### config.mk
export PLATFORM = ihp-sg13g2
export DESIGN_NAME = snoop_bus_flat
export DESIGN_NICKNAME = d
export VERILOG_FILES = /design/src/rtl/snoop_bus_pkg.sv /design/src/rtl/snoop_bus_if.sv /design/src/rtl/snoop_bus_rr_arbiter.sv /design/src/rtl/snoop_bus.sv /design/src/flat_wrapper.sv
export SDC_FILE = /design/constraint.sdc
export NUM_CORES = 1
export LEC_CHECK = 0
export ABC_AREA = 1
export BUFFER_PORTS_ARGS = -buffer_cell sg13g2_buf_2
export CAP_MARGIN = 10
export CELL_PAD_IN_SITES_DETAIL_PLACEMENT = 1
export CELL_PAD_IN_SITES_GLOBAL_PLACEMENT = 1
export CORE_ASPECT_RATIO = 1.75
export CORE_MARGIN = 25
export CORE_UTILIZATION = 37
export CTS_CLUSTER_DIAMETER = 150
export CTS_CLUSTER_SIZE = 5
export DETAILED_ROUTE_END_ITERATION = 6
export PLACE_DENSITY = 0.84
export RECOVER_POWER = 50
export SYNTH_ARGS = -nofsm -noshare
export SYNTH_HDL_FRONTEND = slang
export SYNTH_SLANG_ARGS = --single-unit
### constraint.sdc
create_clock -name clock -period 1 [get_ports clock]
set_input_delay 0.05 -clock clock [delete_from_list [all_inputs] [get_ports clock]]
set_output_delay 0.05 -clock clock [all_outputs]
set_load 0.01 [all_outputs]
### src/rtl/snoop_bus_pkg.sv
// -----------------------------------------------------------------------------
// snoop_bus_pkg
// Shared definitions for the snooping bus controller: FSM state encoding,
// bus op encodings and default geometry (processor count, address and data
// widths). Imported by the interface, the arbiter and the top level.
// Optional feature macro used elsewhere: SNOOP_BUS_RR_EN (round-robin).
// -----------------------------------------------------------------------------
package snoop_bus_pkg;

   localparam int NPROC_DEF  = 3;
   localparam int ADDR_W_DEF = 5;
   localparam int DATA_W_DEF = 8;

   localparam logic OP_READ  = 1'b0;
   localparam logic OP_WRITE = 1'b1;

   typedef enum logic [2:0] {
      IDLE,
      SNOOP,
      WB,
      MEM,
      RESP
   } state_t;

endpackage

### src/rtl/snoop_bus_if.sv
// -----------------------------------------------------------------------------
// snoop_bus_if
// Bundle of all bus-side signals of the snooping bus controller.
//   master : the controller (snoop_bus) -- receives requests, snoop replies and
//            memory read data; drives grant, snoop broadcast, memory port and
//            completion.
//   slave  : the processors plus memory around it (mirror directions).
// Per-processor fields are packed, processor p at [p*W +: W].
// -----------------------------------------------------------------------------
interface snoop_bus_if
   import snoop_bus_pkg::*;
#(
   parameter int NPROC  = NPROC_DEF,
   parameter int ADDR_W = ADDR_W_DEF,
   parameter int DATA_W = DATA_W_DEF
);

   // requests
   logic [NPROC-1:0]        req;
   logic [NPROC-1:0]        req_op;
   logic [NPROC*ADDR_W-1:0] req_addr;
   logic [NPROC*DATA_W-1:0] req_wdata;
   // snoop replies
   logic [NPROC-1:0]        snoop_hit;
   logic [NPROC-1:0]        snoop_abort;
   logic [NPROC*DATA_W-1:0] wb_data;
   // arbitration and snoop broadcast
   logic [NPROC-1:0]        grant;
   logic                    bus_valid;
   logic                    bus_op;
   logic                    bus_inv;
   logic [ADDR_W-1:0]       bus_addr;
   // synchronous memory port
   logic [ADDR_W-1:0]       mem_addr;
   logic                    mem_write;
   logic [DATA_W-1:0]       mem_wdata;
   logic [DATA_W-1:0]       mem_rdata;
   // completion
   logic [NPROC-1:0]        done;
   logic [DATA_W-1:0]       resp_data;
   logic                    resp_shared;

   modport master (
      input  req, req_op, req_addr, req_wdata,
      input  snoop_hit, snoop_abort, wb_data, mem_rdata,
      output grant, bus_valid, bus_op, bus_inv, bus_addr,
      output mem_addr, mem_write, mem_wdata,
      output done, resp_data, resp_shared
   );

   modport slave (
      output req, req_op, req_addr, req_wdata,
      output snoop_hit, snoop_abort, wb_data, mem_rdata,
      input  grant, bus_valid, bus_op, bus_inv, bus_addr,
      input  mem_addr, mem_write, mem_wdata,
      input  done, resp_data, resp_shared
   );

endinterface

### src/rtl/snoop_bus_rr_arbiter.sv
// -----------------------------------------------------------------------------
// rr_arbiter
// Combinational arbiter: picks one requester, returns a one-hot grant.
//   req     in  NPROC  request vector
//   pointer in  PTR_W  first index searched (only with SNOOP_BUS_RR_EN)
//   grant   out NPROC  one-hot winner, zero when no request
// SNOOP_BUS_RR_EN defined : search starts at pointer and wraps.
// SNOOP_BUS_RR_EN undefined: fixed priority, lowest index wins.
// -----------------------------------------------------------------------------
module rr_arbiter
   import snoop_bus_pkg::*;
#(
   parameter int NPROC = NPROC_DEF
`ifdef SNOOP_BUS_RR_EN
 , parameter int PTR_W = (NPROC > 1) ? $clog2(NPROC) : 1
`endif
) (
   input  logic [NPROC-1:0] req,
`ifdef SNOOP_BUS_RR_EN
   input  logic [PTR_W-1:0] pointer,
`endif
   output logic [NPROC-1:0] grant
);

`ifdef SNOOP_BUS_RR_EN
   logic found;
   int   idx;

   // NOTE: every variable written in always_comb gets a default first so no
   // path leaves it unassigned, which would infer a latch.
   always_comb begin
      grant = '0;
      found = 1'b0;
      idx   = 0;
      for (int i = 0; i < NPROC; i++) begin
         idx = (int'(pointer) + i) % NPROC;
         if (!found && req[idx]) begin
            grant[idx] = 1'b1;
            found      = 1'b1;
         end
      end
   end
`else
   // Scan downward so the lowest requesting index is the last one written.
   always_comb begin
      grant = '0;
      for (int i = NPROC - 1; i >= 0; i--) begin
         if (req[i]) begin
            grant    = '0;
            grant[i] = 1'b1;
         end
      end
   end
`endif

endmodule

### src/rtl/snoop_bus.sv
// -----------------------------------------------------------------------------
// snoop_bus
// Snooping bus controller for NPROC processors sharing a synchronous memory.
// One transaction at a time: IDLE (arbitrate) -> SNOOP (broadcast) ->
// [WB (write back Modified copy)] -> MEM (memory access) -> RESP (complete).
//   clock    in  rising-edge clock
//   reset_n  in  asynchronous active-low reset
//   bus      snoop_bus_if.master -- requests, snoop replies, memory port,
//            grant, broadcast and completion signals
// Macro SNOOP_BUS_RR_EN: round-robin arbitration with a priority pointer;
// undefined gives fixed lowest-index priority and no pointer register.
// -----------------------------------------------------------------------------
module snoop_bus
   import snoop_bus_pkg::*;
#(
   parameter int NPROC  = NPROC_DEF,
   parameter int ADDR_W = ADDR_W_DEF,
   parameter int DATA_W = DATA_W_DEF
) (
   input logic         clock,
   input logic         reset_n,
   snoop_bus_if.master bus
);

   state_t              state;
   logic [NPROC-1:0]    grant_q, done_q, arb_grant;
   logic                op_q, wb_seen, shared_q;
   logic [ADDR_W-1:0]   addr_q;
   logic [DATA_W-1:0]   wdata_q, fwd_data;
   logic                bus_valid_q, bus_op_q, bus_inv_q;
   logic [ADDR_W-1:0]   bus_addr_q, mem_addr_q;
   logic                mem_write_q, resp_shared_q;
   logic [DATA_W-1:0]   mem_wdata_q;

   logic                win_op;
   logic [ADDR_W-1:0]   win_addr;
   logic [DATA_W-1:0]   win_wdata, wb_sel;
   logic [NPROC-1:0]    hit_m, abort_m;

`ifdef SNOOP_BUS_RR_EN
   localparam int PTR_W = (NPROC > 1) ? $clog2(NPROC) : 1;
   logic [PTR_W-1:0] pointer, owner, win_idx;
`endif

   rr_arbiter #(.NPROC(NPROC)) u_arb (
      .req     (bus.req),
`ifdef SNOOP_BUS_RR_EN
      .pointer (pointer),
`endif
      .grant   (arb_grant)
   );

   // Fields of the arbitration winner.
   always_comb begin
      win_op    = OP_READ;
      win_addr  = '0;
      win_wdata = '0;
`ifdef SNOOP_BUS_RR_EN
      win_idx   = '0;
`endif
      for (int i = 0; i < NPROC; i++) begin
         if (arb_grant[i]) begin
            win_op    = bus.req_op[i];
            win_addr  = bus.req_addr[i*ADDR_W +: ADDR_W];
            win_wdata = bus.req_wdata[i*DATA_W +: DATA_W];
`ifdef SNOOP_BUS_RR_EN
            win_idx   = PTR_W'(i);
`endif
         end
      end
   end

   // The owner's own snoop reply says nothing about other copies.
   assign hit_m   = bus.snoop_hit   & ~grant_q;
   assign abort_m = bus.snoop_abort & ~grant_q;

   // Write-back source: lowest-index aborting processor.
   always_comb begin
      wb_sel = '0;
      for (int i = NPROC - 1; i >= 0; i--) begin
         if (abort_m[i]) wb_sel = bus.wb_data[i*DATA_W +: DATA_W];
      end
   end

   // Outputs are registered: each edge clears them and then loads the values
   // belonging to the state being entered.
   // NOTE: sequential state uses non-blocking assignments so every flop
   // samples pre-edge values regardless of statement order.
   always_ff @(posedge clock or negedge reset_n) begin
      if (!reset_n) begin
         state         <= IDLE;
         grant_q       <= '0;
         op_q          <= OP_READ;
         addr_q        <= '0;
         wdata_q       <= '0;
         fwd_data      <= '0;
         wb_seen       <= 1'b0;
         shared_q      <= 1'b0;
         bus_valid_q   <= 1'b0;
         bus_op_q      <= 1'b0;
         bus_inv_q     <= 1'b0;
         bus_addr_q    <= '0;
         mem_addr_q    <= '0;
         mem_write_q   <= 1'b0;
         mem_wdata_q   <= '0;
         done_q        <= '0;
         resp_shared_q <= 1'b0;
`ifdef SNOOP_BUS_RR_EN
         pointer       <= '0;
         owner         <= '0;
`endif
      end else begin
         bus_valid_q   <= 1'b0;
         bus_op_q      <= 1'b0;
         bus_inv_q     <= 1'b0;
         bus_addr_q    <= '0;
         mem_addr_q    <= '0;
         mem_write_q   <= 1'b0;
         mem_wdata_q   <= '0;
         done_q        <= '0;
         resp_shared_q <= 1'b0;
         case (state)
            IDLE: begin
               if (|bus.req) begin
                  grant_q     <= arb_grant;
                  op_q        <= win_op;
                  addr_q      <= win_addr;
                  wdata_q     <= win_wdata;
                  wb_seen     <= 1'b0;
                  bus_valid_q <= 1'b1;
                  bus_op_q    <= win_op;
                  bus_inv_q   <= win_op;
                  bus_addr_q  <= win_addr;
`ifdef SNOOP_BUS_RR_EN
                  owner       <= win_idx;
`endif
                  state       <= SNOOP;
               end
            end
            SNOOP: begin
               shared_q   <= |hit_m;
               mem_addr_q <= addr_q;
               if (|abort_m) begin
                  mem_write_q <= 1'b1;
                  mem_wdata_q <= wb_sel;
                  fwd_data    <= wb_sel;
                  wb_seen     <= 1'b1;
                  state       <= WB;
               end else begin
                  mem_write_q <= (op_q == OP_WRITE);
                  mem_wdata_q <= (op_q == OP_WRITE) ? wdata_q : '0;
                  state       <= MEM;
               end
            end
            WB: begin
               mem_addr_q  <= addr_q;
               mem_write_q <= (op_q == OP_WRITE);
               mem_wdata_q <= (op_q == OP_WRITE) ? wdata_q : '0;
               state       <= MEM;
            end
            MEM: begin
               done_q        <= grant_q;
               resp_shared_q <= shared_q;
               state         <= RESP;
            end
            RESP: begin
               grant_q <= '0;
`ifdef SNOOP_BUS_RR_EN
               pointer <= (owner == PTR_W'(NPROC - 1)) ? '0 : owner + 1'b1;
`endif
               state   <= IDLE;
            end
            default: state <= IDLE;
         endcase
      end
   end

   assign bus.grant       = grant_q;
   assign bus.bus_valid   = bus_valid_q;
   assign bus.bus_op      = bus_op_q;
   assign bus.bus_inv     = bus_inv_q;
   assign bus.bus_addr    = bus_addr_q;
   assign bus.mem_addr    = mem_addr_q;
   assign bus.mem_write   = mem_write_q;
   assign bus.mem_wdata   = mem_wdata_q;
   assign bus.done        = done_q;
   assign bus.resp_shared = resp_shared_q;

   // Memory read data only arrives during RESP, so resp_data is decoded from
   // the state register rather than loaded on the edge into RESP.
   assign bus.resp_data = (state != RESP)    ? '0       :
                          wb_seen            ? fwd_data :
                          (op_q == OP_READ)  ? bus.mem_rdata : '0;

endmodule

### src/flat_wrapper.sv
// flat-port wrapper written by rule: the top's interface ports become plain ports
module snoop_bus_flat import snoop_bus_pkg::*;
#(
   parameter int NPROC  = NPROC_DEF,
   parameter int ADDR_W = ADDR_W_DEF,
   parameter int DATA_W = DATA_W_DEF
)
  (clock, reset_n, bus_req, bus_req_op, bus_req_addr, bus_req_wdata, bus_snoop_hit, bus_snoop_abort, bus_wb_data, bus_mem_rdata, bus_grant, bus_bus_valid, bus_bus_op, bus_bus_inv, bus_bus_addr, bus_mem_addr, bus_mem_write, bus_mem_wdata, bus_done, bus_resp_data, bus_resp_shared);
  snoop_bus_if #(.NPROC(NPROC), .ADDR_W(ADDR_W), .DATA_W(DATA_W)) bus_i ();
  input logic clock;
  input logic reset_n;
  input wire logic [$bits(bus_i.req)-1:0] bus_req;
  input wire logic [$bits(bus_i.req_op)-1:0] bus_req_op;
  input wire logic [$bits(bus_i.req_addr)-1:0] bus_req_addr;
  input wire logic [$bits(bus_i.req_wdata)-1:0] bus_req_wdata;
  input wire logic [$bits(bus_i.snoop_hit)-1:0] bus_snoop_hit;
  input wire logic [$bits(bus_i.snoop_abort)-1:0] bus_snoop_abort;
  input wire logic [$bits(bus_i.wb_data)-1:0] bus_wb_data;
  input wire logic [$bits(bus_i.mem_rdata)-1:0] bus_mem_rdata;
  output wire logic [$bits(bus_i.grant)-1:0] bus_grant;
  output wire logic [$bits(bus_i.bus_valid)-1:0] bus_bus_valid;
  output wire logic [$bits(bus_i.bus_op)-1:0] bus_bus_op;
  output wire logic [$bits(bus_i.bus_inv)-1:0] bus_bus_inv;
  output wire logic [$bits(bus_i.bus_addr)-1:0] bus_bus_addr;
  output wire logic [$bits(bus_i.mem_addr)-1:0] bus_mem_addr;
  output wire logic [$bits(bus_i.mem_write)-1:0] bus_mem_write;
  output wire logic [$bits(bus_i.mem_wdata)-1:0] bus_mem_wdata;
  output wire logic [$bits(bus_i.done)-1:0] bus_done;
  output wire logic [$bits(bus_i.resp_data)-1:0] bus_resp_data;
  output wire logic [$bits(bus_i.resp_shared)-1:0] bus_resp_shared;
  assign bus_i.req = bus_req;
  assign bus_i.req_op = bus_req_op;
  assign bus_i.req_addr = bus_req_addr;
  assign bus_i.req_wdata = bus_req_wdata;
  assign bus_i.snoop_hit = bus_snoop_hit;
  assign bus_i.snoop_abort = bus_snoop_abort;
  assign bus_i.wb_data = bus_wb_data;
  assign bus_i.mem_rdata = bus_mem_rdata;
  assign bus_grant = bus_i.grant;
  assign bus_bus_valid = bus_i.bus_valid;
  assign bus_bus_op = bus_i.bus_op;
  assign bus_bus_inv = bus_i.bus_inv;
  assign bus_bus_addr = bus_i.bus_addr;
  assign bus_mem_addr = bus_i.mem_addr;
  assign bus_mem_write = bus_i.mem_write;
  assign bus_mem_wdata = bus_i.mem_wdata;
  assign bus_done = bus_i.done;
  assign bus_resp_data = bus_i.resp_data;
  assign bus_resp_shared = bus_i.resp_shared;
  snoop_bus #(.NPROC(NPROC), .ADDR_W(ADDR_W), .DATA_W(DATA_W)) u_core (.clock(clock), .reset_n(reset_n), .bus(bus_i));
endmodule
==> results of run 1 <==
cells by family after synthesis:
logic type      Yosys count
simple gates            210
compound gates           32
buf+inv                  45
flops                    55
how the worst min path moves through the flow:
stage,start,to,slack [ns],cells after the start
6_report,bus_req_wdata[16],u_core.wdata_q[0]$_DFFE_PN0P_,0.06,3
5_1_grt,bus_req_wdata[16],u_core.wdata_q[0]$_DFFE_PN0P_,0.06,3
4_1_cts,bus_req_wdata[16],u_core.wdata_q[0]$_DFFE_PN0P_,0.05,3
3_5_place_dp,bus_req_wdata[16],u_core.wdata_q[0]$_DFFE_PN0P_,0.24,3
3_3_place_gp,bus_req_wdata[16],u_core.wdata_q[0]$_DFFE_PN0P_,0.24,3
2_1_floorplan,reset_n,u_core.addr_q[0]$_DFFE_PN0P_,0.15,0
power groups by stage:
stage                     sequential, uW  combinational (uW)  clock [uW]
after floorplan                     4520                1330           0
after detailed placement            4530                2510           0
after global placement              4510                2430           0
final                               4510                2540        1160
after CTS                           4510                2540        1190
after global routing                4580                2850        1270
synthesized netlist by cell type, types with 2 or more instances:
| cell type | number |
|---|---|
| a21oi_1 | 9 |
| nor2_2 | 3 |
| buf_2 | 2 |
| dfrbpq_1 | 55 |
| a22oi_1 | 15 |
| buf_8 | 2 |
| nand2_1 | 126 |
| nor2_1 | 19 |
| nand2_2 | 5 |
| o21ai_1 | 7 |
| buf_4 | 2 |
| nand3_1 | 27 |
| buf_1 | 5 |
| inv_1 | 31 |
| nor2b_1 | 19 |
| nand2b_1 | 8 |
| inv_2 | 2 |
per-stage QoR:
stage               setup TNS [ns]  setup slack, ns  instances  utilization, %  hold slack, ns
floorplan                        0            0.179        342               -           0.147
global placement                 0           0.0305        485            48.0           0.239
detailed placement               0          0.00973        485            48.0           0.237
CTS                              0           0.0250        496            49.8          0.0519
global route              -0.00228         -0.00228        503            50.0          0.0572
finish                           0           0.0725        503            50.0          0.0594
critical path, stage by stage (launching register included):
cell      delay [ns]
dfrbpq_1        0.21
nor2_2          0.09
nand2_2         0.07
nand2b_2        0.16
buf_4           0.11
buf_2           0.09
nand2_1         0.04
nand2_1         0.05
layout make-up:
cell class	count	share of cell area [%]
clock buffers	9	3.21
flip-flops and latches	55	40.9
multi-input cells	242	30.4
repair buffers	162	22.4
inverters	34	3.08
clock inverters	1	0.0824
sequential cells by signal, summed over array words and instances (netlist names), 3 cells and up:
| name | cells |
|---|---|
| u_core.addr_q | 5 |
| u_core.bus.grant | 3 |
| u_core.bus.mem_addr | 5 |
| u_core.wdata_q | 8 |
| u_core.bus.done | 3 |
| u_core.bus.mem_wdata | 8 |
| u_core.state | 3 |
| u_core.fwd_data | 8 |
| u_core.bus.bus_addr | 5 |
what timing repair did:
action / CTS / global route
setup buffers: 1 / 7
endpoints found under the setup margin: 2 / 28
cloned: 0 / 0
resized for setup: 1 / 13
pin swaps: 0 / 4
layer usage:
| layer | wire [um] | vias up | global-route usage (%) |
|---|---|---|---|
| Metal2 | 8280 | 1178 | 18.5 |
| Metal4 | 225 | 0 | 0.144 |
| Metal5 | 0 | - | 0 |
| Metal3 | 5070 | 26 | 8.59 |
| Metal1 | - | 1441 | - |
==> impl_metrics.csv, run 1 <==
group,metric,value,unit
place,io_buffers,121,
pwr,powerDensity,1240,mW/mm^2
detailed_routing,wl_per_cell,27.0,um
sta,finClkSkew,0.00368,ns
yosys,syn-cell-area,0.00501,mm^2
sta,drv_fanout,0,
finish,final_cell_mix,"nand2_1 (125), buf_2 (109), dfrbpq_1 (52)",
finish,final_common_cell,"nand2_1",
yosys,synth_simple_gate_area_share,33.3,%
pwr,pwr-share-seq,54.9,%
critical_path,criticalPathCategory,"flop to flop",
sta,hold_viol_final,0,
critical_path,cp.arrival,0.99,ns
finish,multi_input_area,0.00201,mm^2
yosys,synthXorXnorAreaFrac,0,%
pwr,total_power,8220,uW
place,hpwlAfterDp,11600,um
floorplan,die-width,138,um
detailed_routing,vias,2645,
detailed_routing,avgViaCountPerCell,5.26,
yosys,yosysWarningCount,1,
finish,drive_gt1_share,29.6,%
outcome,status,"finished, final reports clean",
pwr,p_int,6030,uW
yosys,synth_top_area_share,53.8,%
yosys,muxShareOfSynthArea,0,%
clock_tree,cts.sinks,55,
yosys,syn_inst,342,
floorplan,core-area,0.0132,mm^2
sta,fin_crit_sh,92.7,%
clock_tree,cts_max_level,3,
grt,grt_max_degree,9,
grt,grt_pass1_wl,20100,um
clock_tree,clk_path_buf_depth,2,
floorplan,tap_cells,0,
finish,n_fill_cell,987,
detailed_routing,final_antenna_net_count,0,
pwr,switchingPower,2200,uW
yosys,syn_nets,427,
floorplan,die-height,204,um
critical_path,startpoint_type,"flop",
sta,period_needed,0.927,ns
clock_tree,clkTransAtPathRegs,0.03,ns
yosys,ys_seq_elements,55,
grt,antenna_found_initial,0,
pwr,leakagePower,0.395,uW
finish,area_growth,31.8,%
critical_path,cp.required,1.06,ns
detailed_routing,dr.first_iter.drc_count,163,
finish,finalInstanceArea,0.00660,mm^2
pwr,p_comb_share,31.0,%
yosys,synthTopCellsByArea,"dfrbpq_1 (54%), nand2_1 (18%), nand3_1 (4.9%)",
flow_run,maxCapViolCount,0,
critical_path,rr_worst_depth,7,
clock_tree,clock_latency,0.18,ns
clock_tree,cts_hold_buffers,0,
yosys,ys_types,22,
clock_tree,cts_inserted_buffers,9,
critical_path,r2r_setup_slack,0.07,ns
place,gp_congestion,0.530,
floorplan,die-area,0.0281,mm^2
yosys,synth_top_area_cell,"dfrbpq_1",
yosys,synth_comb_area_leader,"simple AND/OR/NAND/NOR gates",
grt,grt-ovfl-total,0,
place,dpl-instance-area,0.00634,mm^2
clock_tree,cts_tree,"built",
critical_path,cp-startpoint,"u_core.state[0]$_DFFE_PN0P_",
pwr,p_clk_share,14.2,%
worst_hold_path,hp-class,"input port to flop",
sta,slew_viol_final,0,
sta,setup_viol,0,
yosys,yosysSeqAreaShare,53.8,%
grt,grt_usage,6.52,%
yosys,syn_area_per_cell,14.6,um^2
pwr,p_sw_share,26.7,%
critical_path,r2r-end,"u_core.wdata_q[1]$_DFFE_PN0P_",
critical_path,cp-end-kind,"flop",
pwr,ir_drop,25000,uV
critical_path,crit_fanout,5,
yosys,synth-compound-area-share,6.40,%
floorplan,initial_utilization,37.9,%
detailed_routing,drc,0,
grt,first_global_vias,2852,
sta,worst_slew_pin_slew,0.236,ns
detailed_routing,drt_pass1_iterations,4,
floorplan,io_pins,122,
floorplan,core.rowCount,40,
yosys,synth-main-ff-cell,"dfrbpq_1",
clock_tree,clock-root-buffer,"buf_8",
critical_path,crit-reg2reg-launch,"u_core.state[0]$_DFFE_PN0P_",
sta,fmax,1.08,GHz
finish,nNetsFinal,589,
critical_path,endpoint,"u_core.wdata_q[1]$_DFFE_PN0P_",
detailed_routing,routed_wirelength,13600,um
sta,relSlewSlack,90.6,%
finish,num_antenna_cells,0,
finish,seqCellArea,0.00270,mm^2
No activity file was read; power rests on OpenSTA's default activity.
==> run 2, diff against run 1 <==
--- a/config.mk
+++ b/config.mk
@@ -11,7 +11,7 @@
 export CELL_PAD_IN_SITES_DETAIL_PLACEMENT = 1
 export CELL_PAD_IN_SITES_GLOBAL_PLACEMENT = 1
 export CORE_ASPECT_RATIO = 1.75
-export CORE_MARGIN = 25
+export CORE_MARGIN = 20
 export CORE_UTILIZATION = 37
 export CTS_CLUSTER_DIAMETER = 150
 export CTS_CLUSTER_SIZE = 5
@@ -20,4 +20,5 @@
 export RECOVER_POWER = 50
 export SYNTH_ARGS = -nofsm -noshare
 export SYNTH_HDL_FRONTEND = slang
+export SYNTH_HIERARCHICAL = 1
 export SYNTH_SLANG_ARGS = --single-unit
==> impl_metrics.csv, run 2 <==
group,metric,value,unit
clock_tree,cts_inserted_buffers,9,
critical_path,cp_slowest_cell,"dfrbpq_2",
floorplan,core-area,0.0134,mm^2
grt,grt-ovfl-total,0,
place,gp_congestion,0.556,
yosys,synth.most_common_cell,"nand2_1",
clock_tree,clk_path_buf_depth,2,
clock_tree,cts_tree,"built",
yosys,syn-cell-area,0.00516,mm^2
floorplan,die-width,129,um
yosys,synth_top_area_share,52.3,%
sta,worst_slew_pin_slew,0.230,ns
yosys,synth_comb_area_leader,"simple AND/OR/NAND/NOR gates",
detailed_routing,vias,2819,
critical_path,cp.arrival,1.01,ns
grt,first_global_vias,2907,
floorplan,die-height,196,um
clock_tree,cts_max_level,3,
sta,fin_crit_sh,96.2,%
critical_path,cp-end-kind,"flop",
sta,setup_viol,0,
critical_path,cp.required,1.05,ns
clock_tree,cts.sinks,55,
finish,area_growth,32.6,%
yosys,synthXorXnorAreaFrac,0,%
detailed_routing,drt_pass1_iterations,4,
yosys,synth_simple_gate_area_share,30.2,%
yosys,muxShareOfSynthArea,0,%
yosys,ys_seq_elements,55,
detailed_routing,wl_metal4,294,um
yosys,ys_types,23,
detailed_routing,drc,0,
floorplan,core.rowCount,40,
sta,period_needed,0.962,ns
grt,antenna_found_initial,0,
grt,grt_pass1_wl,20100,um
detailed_routing,wl_metal3,4660,um
critical_path,crit_fanout,4,
sta,drv_fanout,0,
critical_path,crit_chain,"inv_2 > nor3_2 > inv_2 > a21oi_2 > buf_2 > nand2_1 > nand2_1",
clock_tree,cts_hold_buffers,0,
sta,relSlewSlack,90.8,%
sta,hold_viol_final,0,
critical_path,startpoint_type,"flop",
pwr,leakagePower,0.386,uW
yosys,synth_common_cells,"nand2_1 (110), dfrbpq_1 (55), inv_1 (44)",
floorplan,die-area,0.0254,mm^2
finish,num_antenna_cells,0,
finish,nNetsFinal,623,
clock_tree,clock-root-buffer,"buf_8",
grt,grt_max_degree,9,
floorplan,tap_cells,0,
place,hpwlAfterDp,11400,um
yosys,yosysSeqAreaShare,52.3,%
yosys,synth-compound-area-share,9.78,%
yosys,syn_area_per_cell,14.1,um^2
place,io_buffers,121,
yosys,syn_inst,367,
finish,final_core_util,50.9,%
flow_run,maxCapViolCount,0,
yosys,synth_top_area_cell,"dfrbpq_1",
floorplan,io_pins,122,
finish,drive_gt1_share,29.1,%
sta,holdWs,0.0943,ns
detailed_routing,dr.first_iter.drc_count,121,
critical_path,max_stage_delay,0.20,ns
detailed_routing,wl_per_cell,25.3,um
worst_hold_path,hp-class,"input port to flop",
detailed_routing,routed_wirelength,13600,um
clock_tree,clock_latency,0.17,ns
detailed_routing,final_antenna_net_count,0,
pwr,ir_drop,31000,uV
finish,final_common_cell,"buf_2",
yosys,syn_nets,452,
finish,final_cell_mix,"buf_2 (114), nand2_1 (106), buf_1 (52), dfrbpq_1 (52), inv_1 (42)",
grt,grt_usage,7.29,%
detailed_routing,avgViaCountPerCell,5.25,
yosys,synth-main-ff-cell,"dfrbpq_1",
pwr,powerDensity,1190,mW/mm^2
yosys,synthTopCellsByArea,"dfrbpq_1 (52%), nand2_1 (15%), inv_1 (4.6%)",
pwr,total_power,8160,uW
yosys,yosysWarningCount,5,
outcome,status,"finished, final reports clean",
sta,fmax,1.04,GHz
clock_tree,clkTransAtPathRegs,0.03,ns
floorplan,initial_utilization,38.4,%
sta,finClkSkew,0.00348,ns
sta,slew_viol_final,0,
critical_path,criticalPathCategory,"flop to flop",
detailed_routing,wl_metal2,8610,um
==> run 2: cell count changes after synthesis, sizes merged <==
cell	change
nand2	-18
a21oi	+15
inv	+15
o21ai	+13
nor2	+9
a22oi	-7
nor2b	-4
buf	+2
nand2b	-2
nor3	+2
nand3	-1
nand3b	+1
==> run 2: worst paths after layout <==
path	startpoint	end	slack, ns	cells past startpoint
max	u_core/state[0]$_DFFE_PN0P_	u_core/bus.mem_wdata[6]$_DFF_PN0_	0.04	7
min	bus_req_wdata[16]	u_core/wdata_q[0]$_DFFE_PN0P_	0.09	3
max reg2reg	u_core/state[0]$_DFFE_PN0P_	u_core/bus.mem_wdata[6]$_DFF_PN0_	0.04	7
min reg2reg	u_core/addr_q[2]$_DFFE_PN0P_	u_core/bus.mem_addr[2]$_DFF_PN0_	0.28	2
max in group asynchronous	reset_n	u_core/bus.resp_shared$_DFF_PN0_	0.25	3
min in group asynchronous	reset_n	u_core/bus.bus_addr[2]$_DFF_PN0_	0.20	1
==> run 2: area by class of cell <==
| cell class | instances | area [um^2] |
|---|---|---|
| inverter | 49 | 288 |
| clock inverter | 1 | 5.44 |
| fill | 1028 | 6590 |
| sequential | 55 | 2700 |
| clock buffer | 9 | 212 |
| multi-input combinational | 250 | 2090 |
| timing repair buffer | 173 | 1540 |
==> run 2: layer usage <==
layer	global-route usage (%)	vias to the layer above	share of wire [%]
Metal5	0	-	0
Metal4	0	0	2.2
Metal1	-	1539	-
Metal3	8.90	43	34
Metal2	21.4	1237	63
==> run 2: stage by stage <==
step | area [um^2] | setup slack, ns | setup TNS, ns | std cells
6_report | 6840 | 0.0382 | 0 | 537
5_1_grt | 6840 | -0.0347 | -0.140 | 537
4_1_cts | 6730 | 0.00303 | 0 | 524
3_5_place_dp | 6490 | -0.0404 | -0.144 | 514
3_3_place_gp | 6490 | -0.0255 | -0.0488 | 514
2_1_floorplan | 5160 | 0.131 | 0 | 367
==> run 2: logic make-up after synthesis <==
group,Yosys count
buffers and inverters,62
flip-flops,55
AO/OA/AOI/OAI,53
AND/OR/NAND/NOR,197
==> run 2: power breakdown <==
part | internal (uW) | switching [uW]
clock network | 665 | 498
registers | 4190 | 260
logic | 1070 | 1480
==> run 2: repair_timing <==
| item | CTS | global route |
|---|---|---|
| setup buffers | 0 | 13 |
| resized for setup | 6 | 21 |
| pin swaps | 0 | 4 |
| endpoints found under the setup margin | 22 | 33 |
==> run 2: critical path, delay by kind of cell (launching register included) <==
kind / cells / cell delay [ns]
and+or+nand+nor: 3 / 0.28
buffers and inverters: 3 / 0.24
AOI/OAI and AO/OA: 1 / 0.13
DFF: 1 / 0.20
==> run 3, diff against run 2 <==
--- a/config.mk
+++ b/config.mk
@@ -20,5 +20,4 @@
 export RECOVER_POWER = 50
 export SYNTH_ARGS = -nofsm -noshare
 export SYNTH_HDL_FRONTEND = slang
-export SYNTH_HIERARCHICAL = 1
 export SYNTH_SLANG_ARGS = --single-unit
==> impl_metrics.csv, run 3 (synthesis results as in run 1) <==
group,metric,value,unit
clock_tree,cts_inserted_buffers,9,
detailed_routing,drt_pass1_iterations,4,
detailed_routing,vias,2726,
sta,period_needed,0.968,ns
floorplan,die-area,0.0248,mm^2
detailed_routing,final_antenna_net_count,0,
floorplan,core-area,0.0132,mm^2
worst_hold_path,hold_end,"u_core.wdata_q[0]$_DFFE_PN0P_",
floorplan,tap_cells,0,
critical_path,cp-end-kind,"flop",
sta,fin_crit_sh,96.8,%
place,io_buffers,121,
place,hpwlAfterDp,11400,um
pwr,ir_drop,14900,uV
detailed_routing,wl_per_cell,26.7,um
critical_path,crit_fanout,8,
clock_tree,clock-root-buffer,"buf_8",
clock_tree,cts_hold_buffers,0,
finish,area_growth,33.6,%
pwr,switchingPower,2260,uW
detailed_routing,wl_metal4,159,um
sta,fmax,1.03,GHz
flow_run,maxCapViolCount,0,
grt,first_global_vias,2878,
floorplan,die-width,128,um
critical_path,rr_worst_depth,7,
worst_hold_path,hp-class,"input port to flop",
grt,grt-ovfl-total,0,
clock_tree,cts.sinks,55,
detailed_routing,dr.first_iter.drc_count,73,
pwr,total_power,8360,uW
floorplan,io_pins,122,
sta,holdWs,0.0586,ns
sta,slew_viol_final,0,
clock_tree,clkTransAtPathRegs,0.03,ns
detailed_routing,avgViaCountPerCell,5.31,
sta,drv_fanout,0,
critical_path,cp.required,1.06,ns
sta,worst_slew_pin_slew,0.325,ns
detailed_routing,wl_metal3,4780,um
clock_tree,clk_path_buf_depth,2,
detailed_routing,drc,0,
sta,finClkSkew,0.00302,ns
pwr,p_clk_share,13.8,%
critical_path,r2r-end,"u_core.bus.bus_addr[3]$_DFF_PN0_",
pwr,p_comb_share,31.8,%
critical_path,criticalPathCategory,"flop to flop",
outcome,status,"finished, final reports clean",
grt,grt_usage,7.51,%
clock_tree,cts_tree,"built",
grt,grt_max_degree,9,
sta,hold_viol_final,0,
critical_path,cp.arrival,1.02,ns
sta,relSlewSlack,87.0,%
finish,finalInstanceArea,0.00669,mm^2
detailed_routing,routed_wirelength,13700,um
floorplan,initial_utilization,37.9,%
floorplan,core.rowCount,40,
pwr,p_int,6100,uW
pwr,p_sw_share,27.0,%
worst_hold_path,hp-start,"bus_req_wdata[16]",
finish,drive_gt1_share,30.6,%
place,dpl-instance-area,0.00631,mm^2
worst_hold_path,min_path_cells,3,
grt,antenna_found_initial,0,
detailed_routing,wl_metal2,8730,um
finish,nNetsFinal,599,
pwr,powerDensity,1250,mW/mm^2
floorplan,die-height,194,um
critical_path,r2r_setup_slack,0.03,ns
finish,final_common_cell,"nand2_1",
clock_tree,cts_max_level,3,
clock_tree,clock_latency,0.18,ns
place,gp_congestion,0.561,
pwr,pwr-share-seq,54.4,%
finish,final_cell_mix,"nand2_1 (125), buf_2 (116), buf_1 (49), dfrbpq_1 (49), inv_1 (29)",
critical_path,crit-reg2reg-launch,"u_core.state[1]$_DFFE_PN0P_",
pwr,leakagePower,0.385,uW
finish,final_core_util,50.7,%
sta,setup_viol,0,
critical_path,startpoint_type,"flop",
grt,grt_pass1_wl,20000,um
finish,num_antenna_cells,0,
sta,rsz0062_at_grt,"true",
==> run 3: changes by cell type in the layout (fill, tap and decap cells not counted), sizes merged, moves of 2 or more <==
cell    delta
nor3       -2
a21oi     -15
o21ai     -13
nand2     +18
nor2       -9
inv       -15
nor2b      +4
a22oi      +7
nand2b     +2
==> run 3: final cells by class <==
cell class | instances | area, um^2
flip-flops and latches | 55 | 2710
fillers | 1008 | 6520
multi-input cells | 242 | 2000
inverters | 34 | 203
clock buffers | 9 | 212
repair buffers | 172 | 1560
clock inverters | 1 | 5.44
==> run 3: how the worst max path moves through the flow <==
| stage | startpoint | endpoint | slack [ns] | cells after the start |
|---|---|---|---|---|
| 2_1_floorplan | u_core.state[1]$_DFFE_PN0P_ | u_core.wdata_q[7]$_DFFE_PN0P_ | 0.18 | 7 |
| 3_3_place_gp | u_core.state[2]$_DFFE_PN0P_ | u_core.bus.mem_wdata[6]$_DFF_PN0_ | 0.04 | 6 |
| 3_5_place_dp | u_core.state[2]$_DFFE_PN0P_ | u_core.bus.mem_wdata[6]$_DFF_PN0_ | -0.02 | 6 |
| 4_1_cts | u_core.state[1]$_DFFE_PN0P_ | u_core.bus.bus_addr[3]$_DFF_PN0_ | 0.02 | 7 |
| 5_1_grt | u_core.state[1]$_DFFE_PN0P_ | u_core.bus.bus_addr[3]$_DFF_PN0_ | -0.03 | 7 |
| 6_report | u_core.state[1]$_DFFE_PN0P_ | u_core.bus.bus_addr[3]$_DFF_PN0_ | 0.03 | 7 |
==> run 3: power by group through the flow <==
stage	Clock, uW	Combinational (uW)	Sequential, uW
global route	1250	2940	4610
CTS	1180	2480	4530
floorplan	0	1330	4520
global placement	0	2260	4510
detailed placement	0	2380	4550
finish	1160	2660	4550
==> run 3: what timing repair did <==
item | CTS | global route
endpoints found under the hold margin | 0 | 0
resized for setup | 3 | 20
setup buffers | 6 | 7
endpoints found under the setup margin | 10 | 46
pin swaps | 2 | 7
==> run 3: through the flow <==
stage,setup TNS [ns],instances,setup WS [ns]
finish,0,513,0.0315
global route,-0.134,513,-0.0255
CTS,0,506,0.0230
detailed placement,-0.0528,490,-0.0242
global placement,0,490,0.0411
floorplan,0,342,0.179
==> run 3: worst max-delay path, stage by stage (launching register included) <==
cell and delay [ns]:
dfrbpq_2 0.20, nor2_2 0.10, nand2_2 0.08, nand2b_2 0.18, inv_4 0.06, buf_8 0.08
nand2_1 0.09, inv_1 0.05
==> run 3: metal layers <==
metal | track usage, % | vias up | part of all wire [%]
Metal1 | - | 1467 | -
Metal2 | 22.3 | 1233 | 64
Metal3 | 9.36 | 26 | 35
Metal4 | 0 | 0 | 1.2
Metal5 | 0 | - | 0
